--- config.mk ---
export PLATFORM = ihp-sg13g2
export DESIGN_NAME = dbi_tx_scheduler_flat
export DESIGN_NICKNAME = d
export VERILOG_FILES = /design/src/rtl/dbi_tx_scheduler_if.sv /design/src/rtl/dbi_tx_scheduler.sv /design/src/flat_wrapper.sv
export SDC_FILE = /design/constraint.sdc
export NUM_CORES = 1
export LEC_CHECK = 0
export CORE_MARGIN = 20
export CORE_UTILIZATION = 60
export DETAILED_ROUTE_END_ITERATION = 6
export DONT_BUFFER_PORTS = 1
export GPL_TIMING_DRIVEN = 1
export PLACE_DENSITY = 0.79
export SYNTH_ARGS = -nofsm -noshare
export SYNTH_HDL_FRONTEND = slang
export SYNTH_SLANG_ARGS = --single-unit
--- constraint.sdc ---
create_clock -name clk -period 1.6 [get_ports clk]
set_input_delay 0.08 -clock clk [delete_from_list [all_inputs] [get_ports clk]]
set_output_delay 0.08 -clock clk [all_outputs]
set_load 0.05 [all_outputs]
--- src/rtl/dbi_tx_scheduler_if.sv ---
// Handshake bundle between the DBI TX scheduler, its requesters (cfg source,
// pixel FIFO) and the TX PHY. The scheduler uses the slave view.
interface dbi_tx_scheduler_if #(
  parameter int DATA_W = 8
);
  logic              cfg_req_valid_i;
  logic              cfg_req_dcx_i;
  logic [DATA_W-1:0] cfg_req_data_i;
  logic              cfg_req_last_i;
  logic              cfg_req_ready_o;
  logic              frm_req_i;
  logic              pix_valid_i;
  logic [DATA_W-1:0] pix_data_i;
  logic              pix_ready_o;
  logic              phy_valid_o;
  logic              phy_dcx_o;
  logic [DATA_W-1:0] phy_data_o;
  logic              phy_csx_o;
  logic              phy_ready_i;
  logic              busy_o;
  logic              frm_done_o;

  modport master (
    output cfg_req_valid_i, cfg_req_dcx_i, cfg_req_data_i, cfg_req_last_i,
    output frm_req_i, pix_valid_i, pix_data_i, phy_ready_i,
    input  cfg_req_ready_o, pix_ready_o, phy_valid_o, phy_dcx_o,
    input  phy_data_o, phy_csx_o, busy_o, frm_done_o
  );

  modport slave (
    input  cfg_req_valid_i, cfg_req_dcx_i, cfg_req_data_i, cfg_req_last_i,
    input  frm_req_i, pix_valid_i, pix_data_i, phy_ready_i,
    output cfg_req_ready_o, pix_ready_o, phy_valid_o, phy_dcx_o,
    output phy_data_o, phy_csx_o, busy_o, frm_done_o
  );
endinterface

--- src/rtl/dbi_tx_scheduler.sv ---
// Shares the DBI TX PHY byte channel between config byte streams and frame
// transfers (CASET/PASET/RAMWR header + pixels), framing each with CSX/DCX.
module dbi_tx_scheduler #(
  parameter int DATA_W       = 8,
  parameter int COL_MAX      = 239,
  parameter int ROW_MAX      = 319,
  parameter int BYTES_PER_PX = 2,
  parameter int CNT_W        = 18
) (
  input logic                clk,
  input logic                rst,
  dbi_tx_scheduler_if.slave  bus
);

  localparam int               FRAME_BYTES = (COL_MAX + 1) * (ROW_MAX + 1) * BYTES_PER_PX;
  localparam logic [CNT_W-1:0] LAST_PIX    = CNT_W'(FRAME_BYTES - 1);
  localparam logic [15:0]      COL_A       = 16'(COL_MAX);
  localparam logic [15:0]      ROW_A       = 16'(ROW_MAX);
  localparam logic [3:0]       HDR_LAST    = 4'd10;

  typedef enum logic [2:0] {IDLE, CFG, HDR, PIX, DRAIN, GAP} state_t;

  state_t            state_q, state_d;
  logic              valid_q, valid_d;
  logic              dcx_q, dcx_d;
  logic [DATA_W-1:0] data_q, data_d;
  logic              csx_q, csx_d;
  logic              busy_q;
  logic              done_q, done_d;
  logic              frame_q, frame_d;
  logic [3:0]        hdr_q, hdr_d;
  logic [CNT_W-1:0]  cnt_q, cnt_d;
  logic              slot_free;
  logic              cfg_ready, pix_ready;
  logic [DATA_W:0]   hdr_word;

  // Header entry as {dcx, byte}
  function automatic logic [DATA_W:0] hdr_entry(input logic [3:0] idx);
    logic [DATA_W:0] w;
    unique case (idx)
      4'd0:    w = {1'b0, DATA_W'(8'h2A)};
      4'd3:    w = {1'b1, DATA_W'(COL_A[15:8])};
      4'd4:    w = {1'b1, DATA_W'(COL_A[7:0])};
      4'd5:    w = {1'b0, DATA_W'(8'h2B)};
      4'd8:    w = {1'b1, DATA_W'(ROW_A[15:8])};
      4'd9:    w = {1'b1, DATA_W'(ROW_A[7:0])};
      4'd10:   w = {1'b0, DATA_W'(8'h2C)};
      default: w = {1'b1, {DATA_W{1'b0}}};
    endcase
    return w;
  endfunction

  assign slot_free = !valid_q || bus.phy_ready_i;
  assign hdr_word  = hdr_entry(hdr_q);

  always_comb begin
    state_d   = state_q;
    valid_d   = slot_free ? 1'b0 : valid_q;
    dcx_d     = dcx_q;
    data_d    = data_q;
    csx_d     = csx_q;
    done_d    = 1'b0;
    frame_d   = frame_q;
    hdr_d     = hdr_q;
    cnt_d     = cnt_q;
    cfg_ready = 1'b0;
    pix_ready = 1'b0;

    unique case (state_q)
      IDLE: begin
        csx_d = 1'b1;
        if (bus.cfg_req_valid_i) begin
          // Slot is always empty in IDLE, so the first cfg byte loads directly
          cfg_ready = 1'b1;
          valid_d   = 1'b1;
          dcx_d     = bus.cfg_req_dcx_i;
          data_d    = bus.cfg_req_data_i;
          csx_d     = 1'b0;
          frame_d   = 1'b0;
          state_d   = bus.cfg_req_last_i ? DRAIN : CFG;
        end else if (bus.frm_req_i) begin
          valid_d = 1'b1;
          {dcx_d, data_d} = hdr_entry(4'd0);
          hdr_d   = 4'd1;
          csx_d   = 1'b0;
          frame_d = 1'b1;
          state_d = HDR;
        end
      end
      CFG: begin
        cfg_ready = slot_free;
        if (slot_free && bus.cfg_req_valid_i) begin
          valid_d = 1'b1;
          dcx_d   = bus.cfg_req_dcx_i;
          data_d  = bus.cfg_req_data_i;
          if (bus.cfg_req_last_i) state_d = DRAIN;
        end
      end
      HDR: begin
        if (slot_free) begin
          valid_d = 1'b1;
          {dcx_d, data_d} = hdr_word;
          hdr_d = hdr_q + 4'd1;
          if (hdr_q == HDR_LAST) begin
            hdr_d   = '0;
            cnt_d   = '0;
            state_d = PIX;
          end
        end
      end
      PIX: begin
        pix_ready = slot_free;
        if (slot_free && bus.pix_valid_i) begin
          valid_d = 1'b1;
          dcx_d   = 1'b1;
          data_d  = bus.pix_data_i;
          cnt_d   = cnt_q + 1'b1;
          if (cnt_q == LAST_PIX) state_d = DRAIN;
        end
      end
      DRAIN: begin
        if (slot_free) begin
          csx_d   = 1'b1;
          done_d  = frame_q;
          state_d = GAP;
        end
      end
      GAP: begin
        frame_d = 1'b0;
        state_d = IDLE;
      end
      default: state_d = IDLE;
    endcase
  end

  always_ff @(posedge clk or posedge rst) begin
    if (rst) begin
      state_q <= IDLE;
      valid_q <= 1'b0;
      dcx_q   <= 1'b1;
      data_q  <= '0;
      csx_q   <= 1'b1;
      busy_q  <= 1'b0;
      done_q  <= 1'b0;
      frame_q <= 1'b0;
      hdr_q   <= '0;
      cnt_q   <= '0;
    end else begin
      state_q <= state_d;
      valid_q <= valid_d;
      dcx_q   <= dcx_d;
      data_q  <= data_d;
      csx_q   <= csx_d;
      busy_q  <= (state_d != IDLE);
      done_q  <= done_d;
      frame_q <= frame_d;
      hdr_q   <= hdr_d;
      cnt_q   <= cnt_d;
    end
  end

  assign bus.cfg_req_ready_o = cfg_ready;
  assign bus.pix_ready_o     = pix_ready;
  assign bus.phy_valid_o     = valid_q;
  assign bus.phy_dcx_o       = dcx_q;
  assign bus.phy_data_o      = data_q;
  assign bus.phy_csx_o       = csx_q;
  assign bus.busy_o          = busy_q;
  assign bus.frm_done_o      = done_q;

endmodule

--- src/flat_wrapper.sv ---
// flat-port wrapper written by rule: the top's interface ports become plain ports
module dbi_tx_scheduler_flat 
#(
  parameter int DATA_W       = 8,
  parameter int COL_MAX      = 239,
  parameter int ROW_MAX      = 319,
  parameter int BYTES_PER_PX = 2,
  parameter int CNT_W        = 18
)
  (clk, rst, bus_cfg_req_valid_i, bus_cfg_req_dcx_i, bus_cfg_req_data_i, bus_cfg_req_last_i, bus_frm_req_i, bus_pix_valid_i, bus_pix_data_i, bus_phy_ready_i, bus_cfg_req_ready_o, bus_pix_ready_o, bus_phy_valid_o, bus_phy_dcx_o, bus_phy_data_o, bus_phy_csx_o, bus_busy_o, bus_frm_done_o);
  dbi_tx_scheduler_if #(.DATA_W(DATA_W)) bus_i ();
  input logic clk;
  input logic rst;
  input wire logic [$bits(bus_i.cfg_req_valid_i)-1:0] bus_cfg_req_valid_i;
  input wire logic [$bits(bus_i.cfg_req_dcx_i)-1:0] bus_cfg_req_dcx_i;
  input wire logic [$bits(bus_i.cfg_req_data_i)-1:0] bus_cfg_req_data_i;
  input wire logic [$bits(bus_i.cfg_req_last_i)-1:0] bus_cfg_req_last_i;
  input wire logic [$bits(bus_i.frm_req_i)-1:0] bus_frm_req_i;
  input wire logic [$bits(bus_i.pix_valid_i)-1:0] bus_pix_valid_i;
  input wire logic [$bits(bus_i.pix_data_i)-1:0] bus_pix_data_i;
  input wire logic [$bits(bus_i.phy_ready_i)-1:0] bus_phy_ready_i;
  output wire logic [$bits(bus_i.cfg_req_ready_o)-1:0] bus_cfg_req_ready_o;
  output wire logic [$bits(bus_i.pix_ready_o)-1:0] bus_pix_ready_o;
  output wire logic [$bits(bus_i.phy_valid_o)-1:0] bus_phy_valid_o;
  output wire logic [$bits(bus_i.phy_dcx_o)-1:0] bus_phy_dcx_o;
  output wire logic [$bits(bus_i.phy_data_o)-1:0] bus_phy_data_o;
  output wire logic [$bits(bus_i.phy_csx_o)-1:0] bus_phy_csx_o;
  output wire logic [$bits(bus_i.busy_o)-1:0] bus_busy_o;
  output wire logic [$bits(bus_i.frm_done_o)-1:0] bus_frm_done_o;
  assign bus_i.cfg_req_valid_i = bus_cfg_req_valid_i;
  assign bus_i.cfg_req_dcx_i = bus_cfg_req_dcx_i;
  assign bus_i.cfg_req_data_i = bus_cfg_req_data_i;
  assign bus_i.cfg_req_last_i = bus_cfg_req_last_i;
  assign bus_i.frm_req_i = bus_frm_req_i;
  assign bus_i.pix_valid_i = bus_pix_valid_i;
  assign bus_i.pix_data_i = bus_pix_data_i;
  assign bus_i.phy_ready_i = bus_phy_ready_i;
  assign bus_cfg_req_ready_o = bus_i.cfg_req_ready_o;
  assign bus_pix_ready_o = bus_i.pix_ready_o;
  assign bus_phy_valid_o = bus_i.phy_valid_o;
  assign bus_phy_dcx_o = bus_i.phy_dcx_o;
  assign bus_phy_data_o = bus_i.phy_data_o;
  assign bus_phy_csx_o = bus_i.phy_csx_o;
  assign bus_busy_o = bus_i.busy_o;
  assign bus_frm_done_o = bus_i.frm_done_o;
  dbi_tx_scheduler #(.DATA_W(DATA_W), .COL_MAX(COL_MAX), .ROW_MAX(ROW_MAX), .BYTES_PER_PX(BYTES_PER_PX), .CNT_W(CNT_W)) u_core (.clk(clk), .rst(rst), .bus(bus_i));
endmodule
=== Word-level counts from Yosys, hierarchy flattened ===
Index checks and enable logic that the tools add are counted.

* Bits in registers: 39
* Output and inout port bits: 15

* Add/sub/neg operators: 2
* Eq/ne operators: 19
* Muxes and demuxes: 52
* Reduce and logical (&&, ||, !) cells: 17

{| class="wikitable"
|+ Operators with widths
! operator !! count
|-
| 18-bit two-way mux || 3
|-
| 9-bit case mux with 6 select lines || 1
|-
| 8-bit two-way mux || 5
|-
| 18-bit case mux with 2 select lines || 1
|-
| 8-bit case mux with 4 select lines || 1
|-
| 3-bit two-way mux || 10
|-
| 1-bit two-way mux || 20
|-
| 18-bit by 1-bit adder with 18-bit output, second input constant || 1
|-
| 18-bit equality test, second input constant || 1
|-
| 4-bit two-way mux || 4
|-
| 3-bit case mux with 5 select lines || 1
|-
| 4-bit equality test, second input constant || 3
|-
| 2-bit by 1-bit != test with 1-bit output, second input constant || 5
|-
| 4-bit by 3-bit equality test with 1-bit output, second input constant || 2
|-
| 1-bit case mux with 4 select lines || 2
|-
| 4-bit case mux with 2 select lines || 1
|-
| 4-bit AND reduction || 2
|-
| 2-bit nonzero test || 4
|-
| 3-bit by 2-bit equality test with 1-bit output, second input constant || 2
|-
| 3-bit equality test, second input constant || 2
|-
| 1-bit case mux with 2 select lines || 3
|-
| 5-bit AND reduction || 1
|-
| 4-bit by 1-bit adder with 4-bit output, second input constant || 1
|-
| 4-bit logical NOT || 1
|-
| other kinds (10) || 13
|}

=== Logic depth before layout (Yosys ltp) ===
Gate-level depths: netlist of the first run.

* Word-level depth: 6
* Gate-level depth with buffers: 7
* Depth with buffers taken out: 5

=== Least setup slack after synthesis of the first run ===
OpenSTA, ideal clock, no wires.

* Kind: register to output
* From: register u_core.state_q[0]
* To: output bus_cfg_req_ready_o
* Data arrival time: 1,208 ps
* Data required time: 1,520 ps
* Path slack: 312 ps
* Stages on the path, launching flop included: 5
* Path buffers: 2
* Path through: dfrbpq_1 buf_1 buf_1 and2_1 nor4_1

* Longest elaborated chain between the ends: 2
* Elaborated cells between the ends (all ways): 3
* Those cells by class: eq/ne (1); mux (1); reduce/logical (1)

{| class="wikitable"
|+ RTL lines
! item !! line !! text
|-
| from (decl) || dbi_tx_scheduler.sv:23 || <nowiki>state_t state_q, state_d;</nowiki>
|-
| from (signal assigned) || dbi_tx_scheduler.sv:149 || <nowiki>state_q <= state_d;</nowiki>
|-
| 3-bit by 1-bit equality test with 1-bit output or 3-bit logical NOT (tied branches) || dbi_tx_scheduler.sv:69 || <nowiki>unique case (state_q)</nowiki>
|-
| 1-bit case mux with 2 select lines * || dbi_tx_scheduler.sv:69 ||
|-
| to (decl) || flat_wrapper.sv:22 || <nowiki>output wire logic [$bits(bus_i.cfg_req_ready_o)-1:0] bus_cfg_req_ready_o;</nowiki>
|}

Mark *: on every way between the ends. The rest lies on a longest branch, timed or not.

=== Worst setup path after layout of the first run ===
Same ends and word-level chain as after synthesis.

==> results summary, run 1 <==
The final cell count without fillers is approximately 310. The largest total area in the synthesized netlist belongs to dfrbpq_1. The final weighted congestion of routability-driven global placement came out at approximately 0.54. The flow ran to the end, and the final reports show no timing, DRC or antenna violations. Row generation in the floorplan step produced 21 rows.

The worst setup skew after layout came out at ~0.0075 ns. The remaining number of nets flagged by the antenna check after routing came out at 0. The filler cells instantiated in the layout total ~340. The critical path data required time is 1.52 ns. The internal reg-to-reg setup slack came out at about 0.26 ns.

For the final routed database, the setup TNS stands at 0 ns. The clock transition at the registers of the reported paths is 0.04 ns. The starting utilization of the core area came out at 0.640. TritonCTS built the clock tree. The leakage power figure is around 0.15 µW. The total placed cells including tap cells came out at roughly 290. The floorplan step defined a die boundary enclosing between 15000 and 20000 µm². Setup violations remaining at the end of the flow were counted as 0. The number of failing hold endpoints at the final stage is 0. The root buffer cell is buf_4. The level count of the clock H-tree came out at 3. For the pin with the worst max-slew slack, the measured transition is around 0.39 ns. In this run the most critical hold path is launched from bus_cfg_req_valid_i.

The peak clock frequency supported by timing came out at slightly above 700 MHz. The post-route fraction of the period consumed by the critical path came out at 0.875. The via count of the routed design is between 2000 and 2500. The max-slew headroom at the worst pin is 0.845.

After synthesis the netlist holds a flip-flop and latch count of 39. Counting along the longest clock path gives a buffer depth of 2. The total I/O pin count is 39. The half-perimeter wire length after placement came out at about 6200 µm. The wire length per cell came out at about 26 µm. The remaining routing DRC violations is 0.

The largest fanout on the critical path is 8. The final max-slew violation count is 0. The synthesized area divided by synthesized cell count came out at roughly 15 µm². The clock reaches the later pin of the worst-skew pair after about 0.22 ns. The warning count from the yosys run came out at 1.

The initial DRC count is between 90 and 100. The total routed wirelength came out at ~7800 µm. The number of sinks driven by the clock tree is 39. By area the synthesized netlist is led by dfrbpq_1 45%, o21ai_1 9.4%, a21oi_1 4.7%. The number of global-route vias before repair came out at approximately 2000.

The proportion of synthesized chip area in sequential cells came out at 0.450. The TritonCTS buffer count is 9. The final design utilization is 0.676. The die is 124 µm wide.

The number of max-fanout violations in the final report came out at 0. At the end of the flow, the number of nets in the layout was 330. The setup path with the least slack is of type flip-flop to primary output.

The vertical die dimension is ~120 µm. The share of layout cells above drive strength 1 came out at 0.0459. The iteration count of the initial detailed-routing pass came out at 4. The number of nets handed over by synthesis was approximately 300. Synthesis instantiated 29 different standard cells from the library. The minimum clock period after layout is around 1.4 ns. The repair_antennas step left the layout with diodes totalling 0.

The capture instance of the worst register-to-register path is u_core.bus.phy_data_o[3]. Setup repair after global routing left no endpoint under its margin. The maximum vdd ir drop came out at 0.00970 V. The worst hold path was traced through 2 stages. The maximum number of pins on one net before global-route repair came out at 11. The arrival time reported for the critical path endpoint is 1.32 ns.

The initial antenna violation count is 0. The tightest min-delay check is of the primary input to flip-flop type. In this run the critical register-to-register path is launched from u_core.state_q[1]. Summing every instance area after synthesis gives 4240 µm². The total of max-cap violations is 0.

STA classifies the critical path startpoint as a flip-flop. The power density over cell area came out at roughly 800 nW/µm². The instance count of the mapped netlist is about 280.

The average vias per placed instance is just under 7. The total track usage came out at 0.0696. The buffer count from post-CTS setup fixing came out at 0. For this floorplan the total number of well-tap instances is 0. The core area is approximately 6600 µm². The depth of the worst register-to-register path is 6. The area growth from synthesis to layout came out at 5.64%. The number of buffers inserted by port buffering came out at 0.

After global routing the overflow that remains totals 0. The capturing element type of the critical path is a primary output. The first global-routing pass estimated ~12000 µm of wire.

In the synthesized netlist the dominant register cell turns out to be dfrbpq_1. The top-area cell type share of the netlist area came out at 0.450. The path with the worst hold slack has its endpoint at u_core.hdr_q[2].
## cells by family (layout without fill, tap and decap cells)
| logic type | count (synthesis) | after routing | share of synthesized area |
|---|---|---|---|
| AOI/OAI and AO/OA | 79 | 79 | 0.178 |
| xor gates and xnor gates | 8 | 8 | 0.0274 |
| DFF | 39 | 39 | 0.450 |
| and+or+nand+nor | 119 | 119 | 0.264 |
| buffers and inverters | 26 | 53 | 0.0500 |
| muxes | 7 | 7 | 0.0299 |
## synthesized netlist by cell type (5+ instances only)
| library cell | number |
|---|---|
| buf_1 | 14 |
| nor3_1 | 6 |
| dfrbpq_1 | 39 |
| xor2_1 | 6 |
| nor4_1 | 5 |
| nor2b_1 | 8 |
| mux2_1 | 7 |
| nand4_1 | 10 |
| a22oi_1 | 7 |
| nand2b_1 | 10 |
| inv_1 | 9 |
| o21ai_1 | 44 |
| a21oi_1 | 22 |
| and2_1 | 10 |
| nor2_1 | 20 |
| nand3_1 | 15 |
| nand2_1 | 16 |
## critical path, cell delays in order, from the launching register on
cell      delay, ns
dfrbpq_1       0.21
buf_1          0.12
buf_1          0.14
buf_1          0.16
and2_1         0.10
nor4_1         0.12
buf_1          0.24
## metal layers
metal	wire (µm)	vias up	GRT usage
Metal1	-	1085	-
Metal2	3700	955	0.165
Metal3	3850	61	0.119
Metal4	236	2	0
Metal5	3	-	0
## cell usage in the layout (no fill, tap or decap), types with 15 or more instances in the layout
cell | synthesis | routed
o21ai_1 | 44 | 44
dfrbpq_1 | 39 | 39
buf_1 | 14 | 30
a21oi_1 | 22 | 22
nor2_1 | 20 | 20
nand2_1 | 16 | 16
nand3_1 | 15 | 15
## power breakdown
group	internal, µW	switching (µW)	total [µW]
Clock	208	202	410
Sequential	1690	318	2010
Combinational	455	693	1150
Total	2360	1210	3570
## how the worst max path moves through the flow
stage	slack, ns	startpoint	cells past startpoint	end
after floorplan	0.31	u_core.state_q[0]	4	bus_cfg_req_ready_o
after global placement	0.25	u_core.state_q[1]	6	u_core.bus.phy_data_o[3]
after detailed placement	0.27	u_core.state_q[1]	6	u_core.bus.phy_data_o[3]
after CTS	0.18	u_core.state_q[0]	6	bus_cfg_req_ready_o
after global routing	0.1	u_core.state_q[0]	6	bus_cfg_req_ready_o
final	0.20	u_core.state_q[0]	6	bus_cfg_req_ready_o
## per-stage QoR
step | instance area (µm²) | power (µW) | worst slack [ns] | hold slack (ns)
finish | 4480 | 3570 | 0.199 | 0.0232
global route | 4480 | 3760 | 0.0985 | 0.00867
CTS | 4480 | 3580 | 0.176 | 0.0189
detailed placement | 4330 | 3170 | 0.271 | 0.216
global placement | 4330 | 3150 | 0.254 | 0.217
floorplan | 4240 | 2900 | 0.312 | 0.202
## flip-flops by register name, indices dropped and copies added, names as in the netlist
register	flops
u_core.state_q	3
u_core.hdr_q	4
u_core.frame_q	1
u_core.cnt_q	18
u_core.bus.phy_csx_o	1
u_core.bus.phy_valid_o	1
u_core.bus.frm_done_o	1
u_core.bus.phy_data_o	8
u_core.bus.phy_dcx_o	1
u_core.bus.busy_o	1
## layout make-up
class,count,area [µm²],share of cell area
clock inverters,1,5.44,0.00121
clock buffers,9,131,0.0291
flip-flops and latches,39,1910,0.426
multi-input cells,213,2120,0.473
inverters,9,49.0,0.0109
repair buffers,34,267,0.0595
## timing repair
item | 4_1_cts | 5_1_grt
hold buffers | 1 | 0
gates resized for setup | 0 | 0
endpoints found under the hold margin | 1 | 0
(Power assumes the default switching activity.)
==> run 2, diff against run 1 <==
--- a/config.mk
+++ b/config.mk
@@ -5,6 +5,7 @@
 export SDC_FILE = /design/constraint.sdc
 export NUM_CORES = 1
 export LEC_CHECK = 0
+export CORE_ASPECT_RATIO = 0.6
 export CORE_MARGIN = 20
 export CORE_UTILIZATION = 60
 export DETAILED_ROUTE_END_ITERATION = 6
==> run 2 against run 1 <==
Compared with the run above:
- non-clock buffer count fell by 4
- register-to-register slack improved by 0.04 ns
- final area fell by 0.77%
- critical path type unchanged
- core utilization rose by 0.49 points
- clock power rose by 6.1%
==> results summary, run 2 (synthesis gave the netlist of run 1 again) <==
The final cell count without fillers is ~300. The portion of total power attributed to combinational logic came out at 0.321. Together, buffers and inverters on the worst path number 3. The register area is approximately 1900 µm².

Dividing the final minimum period by the clock period gives 0.895. The iteration count of the initial detailed-routing pass is 4. Setup repair after global routing left no endpoint under its margin. The critical path data required time is 1.52 ns. The die extent in x came out at 149 µm. The initial antenna violation count came out at 0.

Of the total power, registers draw 0.559. Traced cell by cell, the critical path runs through buf_1 -> buf_1 -> nor2_1 -> nor4_1 -> buf_1. The total routed wirelength is just over 8000 µm. The total I/O pin count came out at 39. The number of fill cells in the layout came out at 346. After legalization and detailed placement, the total HPWL measured ~6400 µm.

For this configuration, the core starts out at a cell density of 0.650. Across all hold checks on the routed design, the worst slack comes to approximately 0.016 ns. After detailed routing, the average wire length per cell comes to ~27 µm.

Across the run, the number of max-cap violations was 0. Leaving out fill and tap cells, the most frequent cells in the layout are 44 x o21ai_1, 39 x dfrbpq_1, 26 x buf_1. In the final layout, the share of cells above drive strength 1 is 0.0465. The global-route wire length before repair came out at approximately 13000 µm. The peak clock frequency supported by timing came out at between 600 and 700 MHz.

The path class of the tightest hold or removal check is primary input to flip-flop. The total of cells resized after clock tree synthesis is 0. The total setup violations reported at the end of the flow came out at 0. 0 antenna diodes ended up in the layout. The slowest stage of the critical path belongs to the cell buf_1.

The leakage power figure came out at around 0.15 µW. The sum of Metal3 wire segment lengths after detailed routing came out at roughly 4200 µm. The net load switching power came out at around 1300 µW.

By instance count, the cell type seen most on the critical path is buf_1. The TritonCTS buffer count came out at 9. The total number of nets in the final design is roughly 330. The final max-slew violation count came to 0. The number of buffers inserted by port buffering came out at 0. Using the TritonRoute via totals, the vias-per-cell ratio works out to ~7.

The kind of launch point of the worst setup path is a flip-flop. The multi-input logic area came out at between 2000 and 2500 µm². The number of failing hold endpoints at the final stage was 0. TritonCTS built the clock tree. The cell-internal power came out at approximately 2300 µW. The vertical die dimension is 105 µm.

The area growth from synthesis to layout is 4.83%. The total track usage came out at 0.0760. The remaining number of nets flagged by the antenna check after routing came out at 0. The sum of Metal4 wire segment lengths after detailed routing is approximately 270 µm.

The largest fanout on the critical path came out at 8. STA classifies the critical path endpoint as a primary output. For the worst-skew pair, the clock arrives at the later sink with an insertion delay of 0.23 ns. The number of well-tap cells placed is 0.

The detailed router put a total of approximately 3700 µm of wire on Metal2. After detailed routing, the number of remaining DRC violations is 0. STA puts the critical path data arrival time at about 1.4 ns. The final weighted congestion of routability-driven global placement is 0.466.

The max-slew headroom at the worst pin is 0.855. The slew at the pin closest to its max-slew limit is between 0.3 and 0.4 ns. The number of max-fanout violations in the final report is 0.

Of the total power, the share spent switching nets is 0.351. The H-tree was split into 3 levels. Counting every sink on the clock net gives 39. The library cell used most frequently in the layout, excluding fill and tap cells, is o21ai_1. The root buffer cell is buf_4. The number of global-route vias before repair came to ~2100. After the first detailed-routing iteration, the DRC count stood at around 120. The core area came out at 6530 µm².

The clock transition at the registers of the reported paths came out at ~0.040 ns. The power density over cell area came out at between 800 and 900 nW/µm². The total power of the final layout is ~3600 µW. The power share of the clock group is 0.121. The flip-flop count of the largest register, all copies and words added is 18. For the final routed database, the setup TNS stands at 0 ns. The flow ran to the end, and the final reports show no timing, DRC or antenna violations. The global-route congestion overflow total is 0. The kind of cell with the highest combined delay along the critical path is buffers and inverters. The largest stage delay on the critical path came out at around 0.25 ns. The worst setup skew after layout came out at slightly below 0.007 ns. Across the VDD grid, the largest voltage drop is 0.00758 V. The floorplan has 16 rows. The register containing the most flip-flops in the final layout is u_core.cnt_q. The routed design could run at a clock period as short as ~1.4 ns.

By startpoint and endpoint, the worst setup path is classified as flip-flop to primary output. The die covers between 15000 and 20000 µm². The worst-case clock buffer depth is 2. The via count of the routed design is around 2100. The maximum number of pins on one net before global-route repair is 11. The total placed cells including tap cells came out at 290.
run 2: area by class of cell:
class / count / area share
multi-input cells: 213 / 0.477
flip-flops and latches: 39 / 0.429
clock inverters: 1 / 0.00122
inverters: 9 / 0.0110
clock buffers: 9 / 0.0294
repair buffers: 30 / 0.0522
run 2: power groups by stage:
stage / clock (µW) / sequential, µW / combinational (µW)
3_5_place_dp: 0 / 2030 / 1120
5_1_grt: 484 / 2040 / 1260
4_1_cts: 445 / 2020 / 1140
6_report: 435 / 2010 / 1160
3_3_place_gp: 0 / 2020 / 1110
2_1_floorplan: 0 / 1980 / 912
run 2: path summary, 6_finish.rpt:
kind / from / endpoint / slack [ns] / depth (start not counted)
max in group asynchronous: rst / u_core.cnt_q[7] / 1.01 / 3
setup reg to reg: u_core.state_q[1] / u_core.bus.phy_dcx_o / 0.30 / 6
hold / removal: bus_cfg_req_valid_i / u_core.bus.phy_valid_o / 0.02 / 2
min in group asynchronous: rst / u_core.bus.phy_dcx_o / 0.12 / 1
hold reg to reg: u_core.cnt_q[14] / u_core.cnt_q[14] / 0.32 / 1
setup / recovery: u_core.state_q[0] / bus_cfg_req_ready_o / 0.17 / 5
run 2: what timing repair did:
item,CTS,global route
endpoints found under the hold margin,1,0
setup buffers,0,0
hold buffers,1,0
run 2: metal layers:
layer / track usage / up-vias / part of all wire
Metal5: 0 / - / 0.0013
Metal4: 0 / 2 / 0.033
Metal3: 0.138 / 63 / 0.51
Metal2: 0.169 / 969 / 0.45
Metal1: - / 1071 / -
run 2: metrics by stage:
step                setup WS, ns  utilization  area, µm²
floorplan                  0.312            -       4240
global placement           0.362        0.658       4300
detailed placement         0.326        0.658       4300
CTS                        0.207        0.681       4450
global route              0.0552        0.681       4450
finish                     0.167        0.681       4450
==> run 3, diff against run 2 <==
==> constraint.sdc (replaced) <==
create_clock -name clk -period 1.6 [get_ports clk]
set_input_delay 0.16 -clock clk [delete_from_list [all_inputs] [get_ports clk]]
set_output_delay 0.16 -clock clk [all_outputs]
set_load 0.05 [all_outputs]
==> run 3 against run 2 <==
Compared with the run above:
- cell count did not move
- sequential share of layout area barely moved
- global-route usage fell by 0.19 points
- core utilization barely moved
==> results summary, run 3 (synthesis gave the netlist of run 1 again) <==
The total of max-cap violations is 0. The design draws around 3600 µW. The number of failing hold endpoints at the final stage is 0. The worst setup skew after layout came out at ~0.012 ns. The worst setup path is launched from a flip-flop.

The initial DRC count is between 100 and 150. The register with the most flip-flops in the layout has 18 of them. The number of well-tap cells placed came out at 0. At the end of the flow the core is filled with cells to 0.681. Once detail routing completed, the nets flagged for antenna violations numbered 0. The arrival time reported for the critical path endpoint is 1.27 ns. In the layout the commonest cells are 44 x o21ai_1, 39 x dfrbpq_1, 24 x buf_1. The HPWL after detailed placement is ~6300 µm.

The cell-internal power came out at roughly 2300 µW. The initial antenna violation count came out at 0. The run finished with clean final reports. The analysis attributes to cell leakage a power of approximately 0.15 µW.

TritonCTS created 9 clock buffers. The die is 105 µm tall. The total I/O pin count came out at 39.

The clock tree from TritonCTS is built. The switching share of power came out at 0.347. The iteration count of the initial detailed-routing pass came out at 4. The level count of the clock H-tree came out at 3. Summed over all nets, wire length on Metal4 after detailed routing comes to between 200 and 250 µm. The floorplan step defined a die boundary enclosing ~16000 µm².

The global-route wire length before repair came out at around 13000 µm. The max-slew headroom at the worst pin is 0.851. The maximum number of pins on one net before global-route repair is 11. The final hold slack came out at between 0.06 and 0.07 ns.

The most common cell after layout, fill and taps aside is o21ai_1. For this run, design rule violations remaining after detail routing come to 0. The worst-case clock buffer depth is 2. The sum of negative setup slack is 0 ns. The total setup violations reported at the end of the flow is 0. In the routed layout, each cell is associated on average with a via count of 6.92.

The number of sinks driven by the clock tree is 39. The slew at the pin closest to its max-slew limit came out at between 0.3 and 0.4 ns. The die extent in x came out at approximately 150 µm. The maximum vdd ir drop is 0.00707 V.

The power density over cell area is between 800 and 900 nW/µm². By startpoint and endpoint, the worst setup path is classified as flip-flop to primary output. In the global route stage, Metal4 resource usage came out at 0. The global-route layer with the greatest usage is Metal2. The peak clock frequency supported by timing is approximately 700 MHz. The total routed wirelength is about 8000 µm. The net load switching power is 1250 µW.

The Metal2 track demand over resource came out at 0.154. The total track usage came out at 0.0741. The register containing the most flip-flops in the final layout is u_core.cnt_q. The share of layout cells above drive strength 1 came out at 0.0565. Setup repair after global routing left no endpoint under its margin. The routed design could run at a clock period as short as 1.43 ns. The sum of Metal3 wire segment lengths after detailed routing came out at 4300 µm. In this run the worst hold path is classified as primary input to flip-flop. The core region is 6530 µm². The clock transition at the registers of the reported paths is approximately 0.050 ns. The critical path data required time is 1.44 ns. The final cell count without fillers came out at about 300.

The number of antenna repair diodes is 0. The global-route congestion overflow total is 0. The area growth from synthesis to layout is 4.87%. The post-route fraction of the period consumed by the critical path is 0.893. The number of global-route vias before repair is around 2200. The worst setup path is captured at a primary output.

The net count of the finished layout is 326. The number of buffers inserted by port buffering is 0. The number of rows created at floorplan came out at 16. Of the total power, the clock network draws 0.123.

The total placed cells including tap cells came out at a little under 300. The share of total power dissipated in sequential elements is 0.557. The worst-skew pair later-pin latency came out at ~0.24 ns. The final max-slew violation count came to 0. The final weighted congestion of routability-driven global placement came out at between 0.4 and 0.5. Of the total power, combinational logic draws 0.320. After detailed routing, the average wire length per cell comes to between 20 and 30 µm. The largest fanout on the critical path is 8. The number of max-fanout violations in the final report came out at 0. The sum of routed wire segments on Metal2 came out at 3570 µm. The root buffer cell chosen for the clock tree is buf_4. The global routing Metal3 resource utilization came out at 0.143. The via count of the routed design is 2082.

The starting utilization of the core area is 0.650.
==> run 3: cell count changes in the layout (fill, tap and decap cells not counted) <==
cell           previous run  this run
buf_1                    26        24
buf_2                     3         5
buf_4                     9        10
dlygate4sd3_1             1         0
==> run 3: final cells by class <==
cell class              instances  area, µm²
inverters                       9       49.0
flip-flops and latches         39       1910
clock buffers                   9        131
fillers                       328       2080
repair buffers                 30        234
clock inverters                 1       5.44
multi-input cells             213       2120
==> run 3: what timing repair did <==
action,CTS,global route
hold buffers,0,0
endpoints found under the setup margin,0,1
setup buffers,0,0
gates resized for setup,0,1
==> run 3: path summary, 6_finish.rpt <==
path                       cells past startpoint                     to              start  slack [ns]
min in group asynchronous                      1        u_core.hdr_q[3]                rst        0.18
min                                            2      u_core.state_q[2]    bus_pix_valid_i        0.07
min reg2reg                                    2  u_core.bus.frm_done_o     u_core.frame_q        0.30
max in group asynchronous                      3  u_core.bus.frm_done_o                rst        0.98
max reg2reg                                    6       u_core.cnt_q[13]    u_core.cnt_q[0]        0.26
max                                            5    bus_cfg_req_ready_o  u_core.state_q[0]        0.17
==> run 3: through the flow <==
step	area, µm²	worst slack [ns]
global route	4450	0.0338
CTS	4450	0.120
floorplan	4240	0.232
global placement	4310	0.316
finish	4450	0.172
detailed placement	4310	0.305
==> run 3: power groups by stage <==
stage | logic, µW | registers (µW) | clock network, µW
floorplan | 912 | 1980 | 0
global route | 1280 | 2030 | 480
global placement | 1120 | 2020 | 0
finish | 1150 | 2010 | 441
CTS | 1140 | 2010 | 446
detailed placement | 1130 | 2030 | 0
==> run 3: critical path, stage by stage, from the launching register on <==
cell and delay, ns:
dfrbpq_1 0.22, buf_1 0.15, buf_1 0.17, nor2_1 0.13, nor4_1 0.17, buf_2 0.19
==> run 3: layer usage <==
layer,part of all wire,vias to the layer above
Metal1,-,1074
Metal2,0.44,955
Metal3,0.53,51
Metal4,0.027,2
Metal5,0.0020,-
